==> src/rtl/matrix_dispatch_unit.sv <==
`default_nettype none
// +----------------------------------------------------------------------------+
// | matrix_dispatch_unit: queued matrix-command dispatcher, round-robin issue  |
// | to NUM_ENGINES engines with per-engine FSM/watchdog and tagged completions |
// | Optional perf counters: DISPATCH_PERF_CNT_EN             Revision: 1.0     |
// +----------------------------------------------------------------------------+
module matrix_dispatch_unit #(
  parameter int NUM_ENGINES    = 2,
  parameter int QUEUE_DEPTH    = 4,
  parameter int ADDR_W         = 32,
  parameter int DIM_W          = 32,
  parameter int OP_W           = 4,
  parameter int TAG_W          = 4,
  parameter int TIMEOUT_CYCLES = 1024
) (
  input  logic                              clk,
  input  logic                              rst_n,
  input  logic                              cmd_valid,
  output logic                              cmd_ready,
  input  logic [OP_W-1:0]                   cmd_op,
  input  logic [ADDR_W-1:0]                 cmd_src1,
  input  logic [ADDR_W-1:0]                 cmd_src2,
  input  logic [ADDR_W-1:0]                 cmd_dest,
  input  logic [DIM_W-1:0]                  cmd_dim,
  input  logic [TAG_W-1:0]                  cmd_tag,
  output logic [NUM_ENGINES-1:0]            eng_start,
  output logic [NUM_ENGINES*OP_W-1:0]       eng_op,
  output logic [NUM_ENGINES*ADDR_W-1:0]     eng_src1,
  output logic [NUM_ENGINES*ADDR_W-1:0]     eng_src2,
  output logic [NUM_ENGINES*ADDR_W-1:0]     eng_dest,
  output logic [NUM_ENGINES*DIM_W-1:0]      eng_dim,
  input  logic [NUM_ENGINES-1:0]            eng_busy,
  input  logic [NUM_ENGINES-1:0]            eng_done,
  input  logic [NUM_ENGINES-1:0]            eng_error,
  output logic                              cpl_valid,
  output logic [TAG_W-1:0]                  cpl_tag,
  output logic [$clog2(NUM_ENGINES):0]      cpl_engine,
  output logic                              cpl_error,
  output logic                              cpl_timeout,
  output logic [$clog2(QUEUE_DEPTH):0]      queue_count,
`ifdef DISPATCH_PERF_CNT_EN
  input  logic                              perf_clr,
  output logic [31:0]                       perf_issued,
  output logic [31:0]                       perf_errors,
  output logic [31:0]                       perf_stall,
`endif
  output logic                              idle
);

  localparam int EW   = $clog2(NUM_ENGINES) + 1;
  localparam int QW   = $clog2(QUEUE_DEPTH);
  localparam int WD_W = $clog2(TIMEOUT_CYCLES + 1);

  localparam logic [1:0] S_IDLE   = 2'd0;
  localparam logic [1:0] S_RUN    = 2'd1;
  localparam logic [1:0] S_REPORT = 2'd2;

  logic [OP_W-1:0]   q_op   [QUEUE_DEPTH];
  logic [ADDR_W-1:0] q_src1 [QUEUE_DEPTH];
  logic [ADDR_W-1:0] q_src2 [QUEUE_DEPTH];
  logic [ADDR_W-1:0] q_dest [QUEUE_DEPTH];
  logic [DIM_W-1:0]  q_dim  [QUEUE_DEPTH];
  logic [TAG_W-1:0]  q_tag  [QUEUE_DEPTH];

  logic [QW-1:0] r_wptr, r_rptr;
  logic [QW:0]   r_count, w_count_nxt;
  logic          w_full, w_empty, w_push, w_issue;
  logic [EW-1:0] r_rr_ptr, w_sel, w_sel_hi, w_sel_lo, w_cpl_sel;
  logic          w_hi_found, r_idle;
  logic [NUM_ENGINES-1:0]       w_is_idle, w_is_report, w_nxt_idle, w_err_all, w_to_all;
  logic [NUM_ENGINES*TAG_W-1:0] w_tag_all;
  logic          w_unused_busy;

  assign w_unused_busy = &{1'b0, eng_busy};

  assign w_full      = (r_count == (QW+1)'(QUEUE_DEPTH));
  assign w_empty     = (r_count == '0);
  assign cmd_ready   = !w_full;
  assign w_push      = cmd_valid && !w_full;
  assign w_issue     = !w_empty && (|w_is_idle);
  assign w_count_nxt = r_count + {{QW{1'b0}}, w_push} - {{QW{1'b0}}, w_issue};
  assign queue_count = r_count;
  assign idle        = r_idle;

  always_ff @(posedge clk) begin
    if (w_push) begin
      q_op[r_wptr]   <= cmd_op;
      q_src1[r_wptr] <= cmd_src1;
      q_src2[r_wptr] <= cmd_src2;
      q_dest[r_wptr] <= cmd_dest;
      q_dim[r_wptr]  <= cmd_dim;
      q_tag[r_wptr]  <= cmd_tag;
    end
  end

  always_ff @(posedge clk or negedge rst_n) begin
    if (!rst_n) begin
      r_wptr   <= '0;
      r_rptr   <= '0;
      r_count  <= '0;
      r_rr_ptr <= '0;
      r_idle   <= 1'b1;
    end else begin
      if (w_push)  r_wptr <= r_wptr + 1'b1;
      if (w_issue) r_rptr <= r_rptr + 1'b1;
      r_count <= w_count_nxt;
      if (w_issue) r_rr_ptr <= (w_sel == EW'(NUM_ENGINES - 1)) ? '0 : w_sel + 1'b1;
      r_idle  <= (w_count_nxt == '0) && (&w_nxt_idle);
    end
  end

  // Lowest idle index at/after rr_ptr, else lowest idle index overall (wrap).
  always_comb begin
    w_sel_hi   = '0;
    w_sel_lo   = '0;
    w_hi_found = 1'b0;
    for (int i = NUM_ENGINES - 1; i >= 0; i--) begin
      if (w_is_idle[i]) begin
        w_sel_lo = EW'(i);
        if (EW'(i) >= r_rr_ptr) begin
          w_sel_hi   = EW'(i);
          w_hi_found = 1'b1;
        end
      end
    end
    w_sel = w_hi_found ? w_sel_hi : w_sel_lo;
  end

  always_comb begin
    w_cpl_sel   = '0;
    cpl_tag     = '0;
    cpl_error   = 1'b0;
    cpl_timeout = 1'b0;
    for (int i = NUM_ENGINES - 1; i >= 0; i--) begin
      if (w_is_report[i]) begin
        w_cpl_sel   = EW'(i);
        cpl_tag     = w_tag_all[i*TAG_W +: TAG_W];
        cpl_error   = w_err_all[i];
        cpl_timeout = w_to_all[i];
      end
    end
  end

  assign cpl_valid  = |w_is_report;
  assign cpl_engine = w_cpl_sel;

  for (genvar i = 0; i < NUM_ENGINES; i++) begin : g_eng
    logic [1:0]        r_state, w_state_nxt;
    logic [OP_W-1:0]   r_op;
    logic [ADDR_W-1:0] r_src1, r_src2, r_dest;
    logic [DIM_W-1:0]  r_dim;
    logic [TAG_W-1:0]  r_tag;
    logic              r_err, r_to;
    logic [WD_W-1:0]   r_wd;
    logic              w_start, w_emit, w_expire;

    assign w_start  = w_issue && (w_sel == EW'(i));
    assign w_emit   = (r_state == S_REPORT) && (w_cpl_sel == EW'(i));
    assign w_expire = (r_wd == WD_W'(TIMEOUT_CYCLES - 1));

    always_comb begin
      w_state_nxt = r_state;
      case (r_state)
        S_IDLE:   if (w_start) w_state_nxt = S_RUN;
        S_RUN:    if (eng_done[i] || eng_error[i] || w_expire) w_state_nxt = S_REPORT;
        S_REPORT: if (w_emit) w_state_nxt = S_IDLE;
        default:  w_state_nxt = S_IDLE;
      endcase
    end

    always_ff @(posedge clk or negedge rst_n) begin
      if (!rst_n) begin
        r_state <= S_IDLE;
        r_op    <= '0;
        r_src1  <= '0;
        r_src2  <= '0;
        r_dest  <= '0;
        r_dim   <= '0;
        r_tag   <= '0;
        r_err   <= 1'b0;
        r_to    <= 1'b0;
        r_wd    <= '0;
      end else begin
        r_state <= w_state_nxt;
        if (w_start) begin
          r_op   <= q_op[r_rptr];
          r_src1 <= q_src1[r_rptr];
          r_src2 <= q_src2[r_rptr];
          r_dest <= q_dest[r_rptr];
          r_dim  <= q_dim[r_rptr];
          r_tag  <= q_tag[r_rptr];
          r_err  <= 1'b0;
          r_to   <= 1'b0;
          r_wd   <= '0;
        end else if (r_state == S_RUN) begin
          if (r_wd != WD_W'(TIMEOUT_CYCLES)) r_wd <= r_wd + 1'b1;
          if (eng_error[i] || w_expire) r_err <= 1'b1;
          if (w_expire) r_to <= 1'b1;
        end
      end
    end

    // Operands are shown from the queue head during the start cycle, then held.
    assign eng_start[i]                   = w_start;
    assign eng_op[i*OP_W +: OP_W]         = w_start ? q_op[r_rptr]   : r_op;
    assign eng_src1[i*ADDR_W +: ADDR_W]   = w_start ? q_src1[r_rptr] : r_src1;
    assign eng_src2[i*ADDR_W +: ADDR_W]   = w_start ? q_src2[r_rptr] : r_src2;
    assign eng_dest[i*ADDR_W +: ADDR_W]   = w_start ? q_dest[r_rptr] : r_dest;
    assign eng_dim[i*DIM_W +: DIM_W]      = w_start ? q_dim[r_rptr]  : r_dim;
    assign w_is_idle[i]                   = (r_state == S_IDLE);
    assign w_is_report[i]                 = (r_state == S_REPORT);
    assign w_nxt_idle[i]                  = (w_state_nxt == S_IDLE);
    assign w_err_all[i]                   = r_err;
    assign w_to_all[i]                    = r_to;
    assign w_tag_all[i*TAG_W +: TAG_W]    = r_tag;
  end

`ifdef DISPATCH_PERF_CNT_EN
  always_ff @(posedge clk or negedge rst_n) begin
    if (!rst_n) begin
      perf_issued <= '0;
      perf_errors <= '0;
      perf_stall  <= '0;
    end else if (perf_clr) begin
      perf_issued <= '0;
      perf_errors <= '0;
      perf_stall  <= '0;
    end else begin
      if (w_issue)                   perf_issued <= perf_issued + 32'd1;
      if (cpl_valid && cpl_error)    perf_errors <= perf_errors + 32'd1;
      if (!w_empty && !(|w_is_idle)) perf_stall  <= perf_stall + 32'd1;
    end
  end
`endif

endmodule
`default_nettype wire

==> config.mk <==
export PLATFORM = asap7
export DESIGN_NAME = matrix_dispatch_unit
export DESIGN_NICKNAME = d
export VERILOG_FILES = /design/src/rtl/matrix_dispatch_unit.sv
export SDC_FILE = /design/constraint.sdc
export NUM_CORES = 1
export LEC_CHECK = 0
export ABC_AREA = 1
export BUFFER_PORTS_ARGS = -buffer_cell BUFx2_ASAP7_75t_R
export CAP_MARGIN = 20
export CELL_PAD_IN_SITES_DETAIL_PLACEMENT = 1
export CELL_PAD_IN_SITES_GLOBAL_PLACEMENT = 1
export CORE_UTILIZATION = 26
export CORNER = BC
export CTS_CLUSTER_DIAMETER = 25
export DETAILED_ROUTE_END_ITERATION = 10
export PLACE_DENSITY_LB_ADDON = 0.1
export REMOVE_ABC_BUFFERS = 1
export SKIP_LAST_GASP = 1
export SLEW_MARGIN = 20
export SYNTH_ARGS = -nofsm -noshare
export SYNTH_HDL_FRONTEND = slang
export SYNTH_SLANG_ARGS = --single-unit
==> constraint.sdc <==
# times in ps, capacitances in fF
create_clock -name clk -period 220 [get_ports clk]
set_input_delay 44 -clock clk [delete_from_list [all_inputs] [get_ports clk]]
set_output_delay 44 -clock clk [all_outputs]
set_load 2 [all_outputs]
[Word level (Yosys, flattened, before mapping)]
Memory sizes are Yosys's and may differ from the RTL's.
Index checks and enable logic that the tools add are counted.
Storage, ports and cells
  output and inout bits: 280
  input bits: 145
  bits in latches: 0
  flip-flop bits (word level): 312
  memory bits (read-only): 0
  logic and storage cells: 149
  memories kept: 6
  memory bits (writable): 544
Memories
  q_dest: depth 4, width 32, read ports 1, clocked after memory_dff 0, write ports 1, line 61  | logic [ADDR_W-1:0] q_dest [QUEUE_DEPTH];
  q_dim: depth 4, width 32, read ports 1, clocked after memory_dff 0, write ports 1, line 62  | logic [DIM_W-1:0] q_dim [QUEUE_DEPTH];
  q_src1: depth 4, width 32, read ports 1, clocked after memory_dff 0, write ports 1, line 59  | logic [ADDR_W-1:0] q_src1 [QUEUE_DEPTH];
  q_src2: depth 4, width 32, read ports 1, clocked after memory_dff 0, write ports 1, line 60  | logic [ADDR_W-1:0] q_src2 [QUEUE_DEPTH];
  q_op: depth 4, width 4, read ports 1, clocked after memory_dff 0, write ports 1, line 58  | logic [OP_W-1:0] q_op [QUEUE_DEPTH];
  q_tag: depth 4, width 4, read ports 1, clocked after memory_dff 0, write ports 1, line 63  | logic [TAG_W-1:0] q_tag [QUEUE_DEPTH];
Operators by class
  shift-type cells: 0
  order comparisons: 2
  multipliers: 0
  equal/unequal tests: 11
  $add $sub $neg: 7
  reductions and logical operators: 40
  mux-type cells: 58
  divide/modulo/power cells: 0
  bitwise gates (word level): 0
Operator list (number)
  32-bit 2-to-1 mux: 8
  11-bit 2-to-1 mux: 6
  1-bit 2-to-1 mux: 26
  2-bit 2-to-1 mux: 12
  11-bit by 1-bit adder with 11-bit output, second input constant: 2
  11-bit by 10-bit equality test with 1-bit output, second input constant: 2
  11-bit inequality test, second input constant: 2
  4-bit 2-to-1 mux: 4
  2-bit nonzero test: 8
  2-bit AND reduction: 7
  2-bit logical NOT: 6
  2-bit case mux with 3 select lines: 2
  2-bit by 1-bit equality test with 1-bit output, second input constant: 4
  1-bit logical AND: 7
  2-bit by 1-bit adder with 2-bit output, second input constant: 3
  3-bit logical NOT: 2
  1-bit logical OR: 6
  2-bit equality test, second input constant: 2
  1-bit by 2-bit >= comparator with 1-bit output, first input constant: 2
  2-bit OR reduction: 2
  3-bit by 1-bit adder with 3-bit output: 1
  3-bit equality test, second input constant: 1
  3-bit by 1-bit subtractor with 3-bit output: 1
  1-bit logical NOT: 2

[Longest topological paths before layout]
Gate-level depths: netlist of run 1.
  depth in word-level cells: 13
  depth in mapped cells: 10
  depth with buffers taken out: 9

[Worst setup path after synthesis of run 1]
Ideal clock, no wire load.
  path kind: reg-to-output
  start point: reg r_count[2] (netlist: queue_count[2])
  end point: out eng_dest[23]
  path buffers: 2
  arrival time: 199.9 ps
  stages on the path, launching flop included: 8
  slack: -23.9 ps
  data required time: 176.0 ps
  cells stage by stage: DFFASRHQNx1 > INVx2 > NOR2x1 > NOR2x1 > NAND2x2 > BUFx3 > BUFx4f > OAI21x1
On the way
  word-level cells in the longest chain between the ends: 5
RTL lines
  from (decl): line 66  | logic [QW:0] r_count, w_count_nxt;
  from (signal assigned): line 106  | r_count <= w_count_nxt;
  3-bit logical NOT: line 77  | assign w_empty = (r_count == '0);
  1-bit logical NOT: line 80  | assign w_issue = !w_empty && (|w_is_idle);
  1-bit logical AND: line 80
  1-bit logical AND: line 157  | assign w_start = w_issue && (w_sel == EW'(i));
  32-bit 2-to-1 mux: line 208  | assign eng_dest[i*ADDR_W +: ADDR_W] = w_start ? q_dest[r_rptr] : r_dest;
  to (decl): line 30  | output logic [NUM_ENGINES*ADDR_W-1:0] eng_dest,
Every way passes these cells.

[Final worst setup path of run 1]
  start point: reg r_count[0] (netlist: queue_count[0])
  end point: out eng_src2[18]
On the way
  word-level cells in the longest chain between the ends: 5
RTL lines
  3-bit logical NOT: line 77
  1-bit logical NOT: line 80
  1-bit logical AND: line 80
  1-bit logical AND: line 157
  32-bit 2-to-1 mux
  to (decl): line 29  | output logic [NUM_ENGINES*ADDR_W-1:0] eng_src2,
Every way passes these cells.

==> impl_results.md, run 1 <==
* Flops & latches, synth at 855
* Max clock buf depth at 3
* Post-synthesis async set-or-reset flop share at 0.364
* DRC at 0
* Die Wd at 48.5 um
* Critical path class: reg -> out
* Crit-path max FO at 7
* Part of the Yosys area used for sequential elements at 0.491
* Slowest stage cell, crit path: DFFASRHQNx1
* P_int at 27.3 mW
* Largest stage delay, worst path at 49 ps
* Via density at 6.66
* Netlist cell types at 34
* Htree depth at 2
* Die Span Y at 48.5 um
* Achievable frequency at 2.93 GHz
* Row count at 172
* Synth area leader: DFFHQNx1
* Antenna viol nets, final at 0
* Die ar. at 2360 sq um
* Fill count at 12213
* Fin cells at 5992
* RD Place Congestion at 0.536
* Sw Pwr at 16.5 mW
* Area Growth Syn to Fin at 25.9%
* Status: complete, but fails checks
* Root Driver: BUFx16f
* Switch share at 0.377
* Commonest cells in the synthesized netlist: 1223 x AO21x1, 726 x INVx1, 577 x NOR2x1, 544 x DFFHQNx1, 311 x DFFASRHQNx1
* RSZ-0062 raised after global routing: yes
* Worst-Skew Late Latency at 77 ps
* Global route total overflow at 0
* Worst slew pin tran at 158 ps
* Critical path, cell by cell: NAND2x2 -> NOR2x2 -> BUFx6f -> NOR2x2 -> NAND2x2 -> BUFx12f -> BUFx12f -> OAI21x1 -> BUFx3
* Post-synth top area share at 0.282
* Most used flip-flop cell after synthesis: DFFHQNx1
* M3 WL post-DR at 7270 um
* Normalized max-slew margin at 0.505
* DRT Wirelength at 16000 um
* DRT M2 WL at 7620 um
* Share of layout cells above drive strength 1 at 0.249
* Wire length on M4 at 742 um
* Largest net degree at the start of global routing at 42
* Comb power frac at 0.599
* GRT Overall Usage at 0.0792
* VDD IR max at 12.9 mV
* Starting Density at 0.261
* Clk pwr share at 0.135
* Dpl ws at -46.7 ps
* Crit end category: output port
* Final #Nets at 5663
* Worst Setup Start Kind: flop
* TritonCTS Sinks at 855
* Power per cell area at 61800 nW/um^2
* Setup TNS Final at -38077 ps
* Number of max-cap violations at 0
* Placed cell count at 5569
* Minimum clock period at 341 ps
* Wire per inst at 2.68 um
* Final setup fails at 868
* Largest cells by area after synthesis: DFFHQNx1 28%, DFFASRHQNx1 21%, AO21x1 19%, NOR2x1 9.0%, INVx1 5.6%
* Post-DP HPWL at 11100 um
* Slack of the critical path at -121 ps
* CTS tree: built
* Hold Path Class: in -> reg
* Reg power frac at 0.265
* 1st-pass router iterations at 4
* Leakage at 395 nW
* Slew Viols, Final at 0
* WP data arrival at 297 ps
* Most numerous cell in the Yosys netlist: AO21x1
* WP data required at 176 ps
* Number of I/O pins at 425
* Mapped Cells at 4369
* Core Area at 2160 sq um
* CTS clk-pin slew, worst paths at 15 ps
* Period utilization at 1.55
* Via count of the first global-routing pass at 37168
* First-pass GRT wire length at 23200 um
* Number of warning messages in the yosys log at 1
* Core Util, Final at 0.329
* Vias at 39912
* Violated checks: negative setup slack
* Clock Skews at 9.86 ps
* Diodes inserted at 0
* Final hold violations at 0
* Port Buffers at 421
* Initial DRC Count at 732
* Mean cell area of the mapped netlist at 0.129 sq um
* Post-Layout Inst Area at 709 sq um
* Mapped Area at 563 sq um
* Placed instance area at 632 sq um
* CTS Buf Count at 51
-- path summary, 6_finish.rpt --
kind	cells past startpoint	start	slack, ps	to
min reg2reg	1	g_eng[1].r_wd[1]$_DFFE_PN0P_	40	g_eng[1].r_wd[1]$_DFFE_PN0P_
min	5	cmd_dim[4]	16	q_dim[2][4]$_DFFE_PP_
max in group asynchronous	5	rst_n	118	g_eng[0].r_src1[21]$_DFF_PN0_
max	9	queue_count[0]$_DFF_PN0_	-121	eng_src2[18]
min in group asynchronous	3	rst_n	17	g_eng[1].r_dest[21]$_DFF_PN0_
max reg2reg	11	queue_count[1]$_DFF_PN0_	-31	g_eng[0].r_wd[7]$_DFFE_PN0P_
-- critical path, delay by kind of cell, from the launching register on --
family / cells / cell delay, ps
buffers and inverters: 4 / 73
AND/OR/NAND/NOR: 4 / 58
flip-flops: 1 / 49
AO/OA/AOI/OAI: 1 / 14
-- stage by stage --
step	power, mW	hold WS (ps)
final	43.8	15.9
after global routing	45.6	4.96
after CTS	42.7	0.0719
after detailed placement	34.3	40.7
after global placement	34.3	40.1
after floorplan	23.5	18.2
-- registers in the layout (all words and copies together) (netlist names), 16 cells and up --
signal        cells
q_src1          128
g_eng.r_src2     64
q_tag            16
g_eng.r_dim      64
g_eng.r_src1     64
q_dim           128
q_src2          128
g_eng.r_dest     64
q_op             16
g_eng.r_wd       22
q_dest          128
-- cells in the final DEF, fill, tap and decap left out, drive strengths merged --
| cell | n |
|---|---|
| AND2 | 140 |
| AND3 | 18 |
| AND4 | 2 |
| AO21 | 1233 |
| AO32 | 6 |
| AOI21 | 141 |
| AOI22 | 1 |
| AOI221 | 1 |
| BUF | 1162 |
| CKINVDC | 3 |
| DFFASRHQN | 311 |
| DFFHQN | 544 |
| INV | 742 |
| NAND2 | 173 |
| NAND3 | 5 |
| NOR2 | 579 |
| NOR3 | 5 |
| OA21 | 16 |
| OAI21 | 149 |
| OAI22 | 2 |
| OR2 | 2 |
| OR3 | 2 |
| OR4 | 1 |
| TIEHI | 311 |
| TIELO | 1 |
| XOR2 | 11 |
-- cells by family after synthesis --
family,count (synthesis),synth area share
compound gates,1549,0.257
xor+xnor,11,0.00313
buf+inv,1025,0.103
flops,855,0.491
other cells,2,0.000155
simple gates,927,0.146
-- per-layer routing --
metal | global-route usage | part of all wire
M2 | 0.205 | 0.48
M3 | 0.152 | 0.45
M4 | 0.0164 | 0.046
M5 | 0.0138 | 0.025
M6 | 0 | 0
M7 | 0 | 0
-- what timing repair did --
item                                    4_1_cts  5_1_grt
hold endpoints to repair                    595        0
endpoints found under the setup margin      748      982
gates cloned                                 28       12
setup buffers                                46       57
hold buffers                                205        0
resized for setup                           289      251
pin swaps                                   125      101
-- area by class of cell --
cell class,instances,area [sq um],share of cell area
Timing Repair Buffer,1079,112,0.158
Multi-Input combinational cell,2487,234,0.330
Clock inverter,13,1.90,0.00267
Tap cell,431,12.6,0.0177
Inverter,732,32.3,0.0455
Sequential cell,855,277,0.390
Tie cell,312,13.6,0.0192
Clock buffer,83,26.6,0.0375
-- power groups by stage --
stage,registers [mW],clock network [mW],logic (mW)
5_1_grt,11.7,6.23,27.7
2_1_floorplan,11.9,0,11.6
3_3_place_gp,11.8,0,22.5
4_1_cts,11.6,6.05,25.1
6_report,11.6,5.93,26.3
3_5_place_dp,11.8,0,22.5
(Power assumes the default switching activity.)
==> run 2, diff against run 1 <==
- clock period: 220 -> 430 ps (I/O delays scaled with it)
==> impl_results.md, run 2 (synthesis results as in run 1) <==
* Initial DRC Count at 616 (-16%)
* Vias at 37654 (-5.7%)
* Diodes inserted at 0 (unchanged)
* RD Place Congestion at 0.529 (-1.5%)
* Final hold violations at 0 (unchanged)
* Worst-Skew Late Latency at 75 ps (-2 ps)
* Leakage at 324 nW (-18%)
* Core Area at 2160 sq um (unchanged)
* Dpl ws at 38.4 ps (+85.0 ps)
* 1st-pass router iterations at 4 (unchanged)
* Reg-to-Reg End: q_dim[1][17]$_DFFE_PP_
* CTS clk-pin slew, worst paths at 14 ps (about the same)
* Achievable frequency at 2.41 GHz
* Worst r2r src: queue_count[2]$_DFF_PN0_
* CTS Hold Bufs at 0 (-100%)
* Number of max-cap violations at 0 (unchanged)
* Setup crit end: eng_dest[41]
* DRT M2 WL at 6960 um (-8.7%)
* Minimum clock period at 415 ps
* Power per cell area at 30700 nW/um^2 (-50%)
* Row count at 172 (unchanged)
* Largest net degree at the start of global routing at 139 (+230%)
* Area Growth Syn to Fin at 13.7%
* Reg-to-reg slack, setup at 143 ps (+174 ps)
* First-pass GRT wire length at 21900 um (-5.3%)
* RSZ-0062 raised after global routing: yes
* Slack of the critical path at 14.6 ps (+136 ps)
* Fill count at 11793 (-3.4%)
* Crit-path max FO at 52 (+45)
* Slew Viols, Final at 0 (unchanged)
* Via count of the first global-routing pass at 35410 (-4.7%)
* GRT Overall Usage at 0.0749 (-0.00438)
* Final #Nets at 5165 (-8.8%)
* Die Wd at 48.5 um (unchanged)
* Die Span Y at 48.5 um (unchanged)
* VDD IR max at 6.91 mV (-47%)
* DRC at 0 (unchanged)
* Commonest non-fill, non-tap cell in the layout: AO21x1
* Normalized max-slew margin at 0.423 (-0.0829)
* Wire length on M4 at 797 um (+7.4%)
* Port Buffers at 421 (unchanged)
* Worst Setup Start Kind: flop
* WP data required at 344 ps (+168 ps)
* Die ar. at 2360 sq um (unchanged)
* Commonest non-fill, non-tap cells in the layout: 1222 x AO21x1, 725 x INVx1, 574 x NOR2x1
* WP data arrival at 329 ps (+32 ps)
* CTS tree: built
* WHS at 15.0 ps (-0.940 ps)
* Worst slew pin tran at 185 ps (+26.5 ps)
* Via density at 6.85 (+2.9%)
* M3 WL post-DR at 6870 um (-5.5%)
* TritonCTS Sinks at 855 (unchanged)
* CTS Buf Count at 51 (unchanged)
* Htree depth at 2 (unchanged)
* Wire per inst at 2.76 um (+3.0%)
* Crit end category: output port
* Root Driver: BUFx16f
* Status: completed
* Max clock buf depth at 3 (unchanged)
* Period utilization at 0.966
* Share of layout cells above drive strength 1 at 0.173 (-0.0759)
* Antenna viol nets, final at 0 (unchanged)
* Final setup fails at 0 (-100%)
* DRT Wirelength at 15100 um (-5.6%)
* R2R depth at 7 (-4)
* Critical path class: reg -> out
* Post-DP HPWL at 10000 um (-10%)
* Starting Density at 0.261 (unchanged)
* Global route total overflow at 0 (unchanged)
* Clock Skews at 7.90 ps (-1.96 ps)
* Crit path launch: r_rptr[1]$_DFFE_PN0P_
* Number of I/O pins at 425 (unchanged)
* Hold Path Class: in -> async
## run 2: cell types whose count changed in the layout (fill, tap and decap cells not counted), sizes merged
cell	change
CKINVDC	-2
BUF	-505
INV	+9
## run 2: power by group
group	switching, mW	internal, mW
registers	0.404	5.52
logic	6.26	4.49
clock network	1.17	1.83
total	7.84	11.8
## run 2: layer usage
layer | vias up | part of all wire | track usage
M6 | 0 | 0 | 0
M5 | 4 | 0.034 | 0.0177
M7 | - | 0 | 0
M1 | 14713 | - | -
M2 | 21522 | 0.46 | 0.186
M4 | 324 | 0.053 | 0.0186
M3 | 1091 | 0.45 | 0.144
## run 2: layout make-up
class | count | area, sq um | area share
tie cells | 312 | 13.6 | 0.0213
well taps | 431 | 12.6 | 0.0196
multi-input cells | 2487 | 229 | 0.358
inverters | 732 | 32.2 | 0.0503
clock buffers | 76 | 26.0 | 0.0406
flip-flops and latches | 855 | 277 | 0.432
clock inverters | 20 | 1.82 | 0.00284
repair buffers | 581 | 48.7 | 0.0760
## run 2: metrics by stage
step	cells	util	instance area (sq um)	TNS (ps)	total power, mW
2_1_floorplan	4386	-	551	-985444	14.2
3_3_place_gp	5376	0.282	609	0	16.8
3_5_place_dp	5376	0.282	609	0	16.8
4_1_cts	5482	0.296	638	0	19.9
5_1_grt	5494	0.297	641	-1.22	20.6
6_report	5494	0.297	641	0	19.7
## run 2: how the worst min path moves through the flow
stage | cells past startpoint | from | to
2_1_floorplan | 1 | g_eng[1].r_wd[1]$_DFFE_PN0P_ | g_eng[1].r_wd[1]$_DFFE_PN0P_
3_3_place_gp | 1 | g_eng[1].r_wd[1]$_DFFE_PN0P_ | g_eng[1].r_wd[1]$_DFFE_PN0P_
3_5_place_dp | 1 | g_eng[0].r_err$_DFFE_PN0P_ | g_eng[0].r_err$_DFFE_PN0P_
4_1_cts | 1 | rst_n | g_eng[1].r_src1[14]$_DFF_PN0_
5_1_grt | 1 | rst_n | g_eng[0].r_src1[14]$_DFF_PN0_
6_report | 1 | rst_n | g_eng[0].r_dim[1]$_DFF_PN0_
## run 2: repair_timing
item,4_1_cts,5_1_grt
setup endpoints to repair,224,151
gates resized for setup,12,16
setup buffers,10,6
gates cloned,0,6
pin swaps,2,44
## run 2: critical path, stage by stage, from the launching register on
cell and delay [ps]:
DFFASRHQNx1 53, BUFx6f 29, BUFx6f 29, AO21x1 38, NAND2x1 16, AOI21x1 10, BUFx2 21
==> run 3, diff against run 2 <==
- CORE_UTILIZATION: 26 -> 40
==> impl_results.md, run 3 (synthesis results as in run 1) <==
* Worst-Skew Late Latency at 81 ps (+6 ps)
* Normalized max-slew margin at 0.175 (-0.247)
* Port Buffers at 421 (unchanged)
* Initial DRC Count at 803 (+30%)
* P_int at 11.3 mW (-4.4%)
* Worst r2r src: queue_count[2]$_DFF_PN0_
* Reg-to-Reg End: q_dim[3][30]$_DFFE_PP_
* Critical path class: reg -> out
* Post-DP HPWL at 8530 um (-15%)
* Sw Pwr at 7.68 mW (-2.0%)
* Via density at 7.04 (+2.7%)
* Global route total overflow at 0 (unchanged)
* Row count at 138 (-20%)
* Placed cell count at 5264 (-2.1%)
* Period utilization at 1.02 (+0.0529)
* Clk pwr share at 0.124 (-0.029)
* Slew Viols, Final at 0 (unchanged)
* Wire per inst at 2.44 um (-11%)
* Worst slew pin tran at 264 ps (+79.1 ps)
* Commonest non-fill, non-tap cells in the layout: 1223 x AO21x1, 726 x INVx1, 574 x NOR2x1
* Core Area at 1400 sq um (-35%)
* Area Growth Syn to Fin at 11.9%
* Comb power frac at 0.564 (+0.018)
* WHS at 15.4 ps (+0.405 ps)
* CTS tree: built
* Diodes inserted at 0 (unchanged)
* Max clock buf depth at 3 (unchanged)
* RSZ-0062 raised after global routing: yes
* Final #Nets at 5154 (-0.21%)
* Die Span Y at 39.5 um (-19%)
* Number of max-cap violations at 0 (unchanged)
* Slack of the critical path at -8.19 ps (-22.8 ps)
* R2R depth at 7 (unchanged)
* Number of I/O pins at 425 (unchanged)
* Achievable frequency at 2.28 GHz (-5.2%)
* M3 WL post-DR at 6030 um (-12%)
* GRT Overall Usage at 0.0977 (+0.0229)
* Largest net degree at the start of global routing at 93 (-33%)
* Placed instance area at 604 sq um (-0.88%)
* VDD IR max at 11.5 mV (+66%)
* Pwr Total at 19.0 mW (-3.4%)
* Switch share at 0.404 (+0.00596)
* Starting Density at 0.403 (+0.143)
* Clock Skews at 11.0 ps (+3.10 ps)
* Final hold violations at 0 (unchanged)
* Status: complete, but fails checks
* WP data arrival at 352 ps (+23 ps)
* Worst Setup Start Kind: flop
* DRT Wirelength at 13200 um (-13%)
* WP data required at 344 ps (about the same)
* 1st-pass router iterations at 6 (+2)
* Via count of the first global-routing pass at 35469 (+0.17%)
* Setup TNS Final at -58.1 ps (-58.1 ps)
* Reg-to-reg slack, setup at 137 ps (-6 ps)
* First-pass GRT wire length at 19600 um (-11%)
* Violated checks: negative setup slack
* Die Wd at 39.5 um (-19%)
* Fin cells at 5393 (-1.8%)
* Vias at 37955 (+0.80%)
* DRT M2 WL at 5770 um (-17%)
* Leakage at 316 nW (-2.7%)
* CTS clk-pin slew, worst paths at 19 ps (+5 ps)
* Root Driver: BUFx8
* Power per cell area at 30200 nW/um^2 (-1.8%)
* Htree depth at 2 (unchanged)
* Minimum clock period at 438 ps (+22.8 ps)
* Die ar. at 1560 sq um (-34%)
* DRC at 0 (unchanged)
* Crit end category: output port
* Post-Layout Inst Area at 630 sq um (-1.6%)
* Crit-path max FO at 48 (-7.7%)
* Share of layout cells above drive strength 1 at 0.170 (-0.00322)
* Wire length on M4 at 854 um (+7.2%)
* Reg power frac at 0.312 (+0.011)
* Commonest non-fill, non-tap cell in the layout: AO21x1
* RD Place Congestion at 0.543 (+2.8%)
* Final setup fails at 12 (+12)
* TritonCTS Sinks at 855 (unchanged)
* Hold Path Class: in -> async
* CTS Buf Count at 47 (-7.8%)
* Antenna viol nets, final at 0 (unchanged)
* Fill count at 9247 (-22%)
run 3: cell count changes in the layout (fill, tap and decap cells not counted), moves of 2 or more:
cell and change:
BUFx5 -5, BUFx4f +2, BUFx12 -5, BUFx2 -4, INVx3 +3, INVx5 -2
BUFx24 -45, BUFx16f +39, BUFx12f +4, BUFx3 -6, BUFx6f -6, BUFx8 +9
run 3: critical path, cell delays in order (launching register included):
cell	delay, ps
DFFASRHQNx1	49
NAND2x1	11
INVx1	10
OAI21x1	15
BUFx3	19
BUFx4f	16
BUFx16f	20
AO21x1	42
OAI21x1	8
BUFx3	17
run 3: routing by layer:
metal | track usage | up-vias
M1 | - | 14686
M2 | 0.241 | 21561
M3 | 0.192 | 1388
M4 | 0.0224 | 318
M5 | 0.0243 | 2
M6 | 0 | 0
M7 | 0 | -
run 3: power by group through the flow:
stage	Sequential, mW	Combinational (mW)	Clock, mW
3_3_place_gp	6.04	10.4	0
2_1_floorplan	6.07	8.16	0
3_5_place_dp	6.05	10.5	0
6_report	5.93	10.7	2.35
5_1_grt	5.98	11.3	2.47
4_1_cts	5.95	10.6	2.40
run 3: worst max path at each step:
stage / start / to / slack (ps) / depth (start not counted)
after floorplan: r_rptr[1]$_DFFE_PN0P_ / eng_src1[31] / -1420 / 5
after global placement: g_eng[0].r_state[0]$_DFF_PN0_ / eng_src1[58] / 52 / 8
after detailed placement: g_eng[0].r_state[0]$_DFF_PN0_ / eng_src1[58] / 50 / 8
after CTS: queue_count[2]$_DFF_PN0_ / eng_src1[58] / -4 / 8
after global routing: g_eng[1].r_state[1]$_DFF_PN0_ / eng_dim[8] / -5 / 9
final: g_eng[1].r_state[1]$_DFF_PN0_ / eng_op[0] / -8 / 9
run 3: layout make-up:
cell class / count / area [sq um] / area share
clock buffer: 68 / 18.9 / 0.0299
clock inverter: 19 / 1.36 / 0.00215
inverter: 732 / 32.3 / 0.0512
multi-input combinational: 2487 / 229 / 0.364
sequential: 855 / 277 / 0.439
tap: 346 / 10.1 / 0.0160
tie: 312 / 13.6 / 0.0217
timing repair buffer: 573 / 48.2 / 0.0765
timing repair inverter: 1 / 0.0875 / 0.000139
run 3: through the flow:
step / worst slack [ps] / utilization
floorplan: -1420 / -
global placement: 51.8 / 0.432
detailed placement: 50.3 / 0.432
CTS: -4.16 / 0.448
global route: -5.36 / 0.451
finish: -8.19 / 0.451
run 3: timing repair:
action                                  in CTS  in global routing
setup buffers                                7                 23
resized for setup                           20                 26
endpoints found under the setup margin     190                168
pin swaps                                    0                  5
endpoints found under the hold margin        0                 20
hold buffers                                 0                  1
gates cloned                                 4                  6
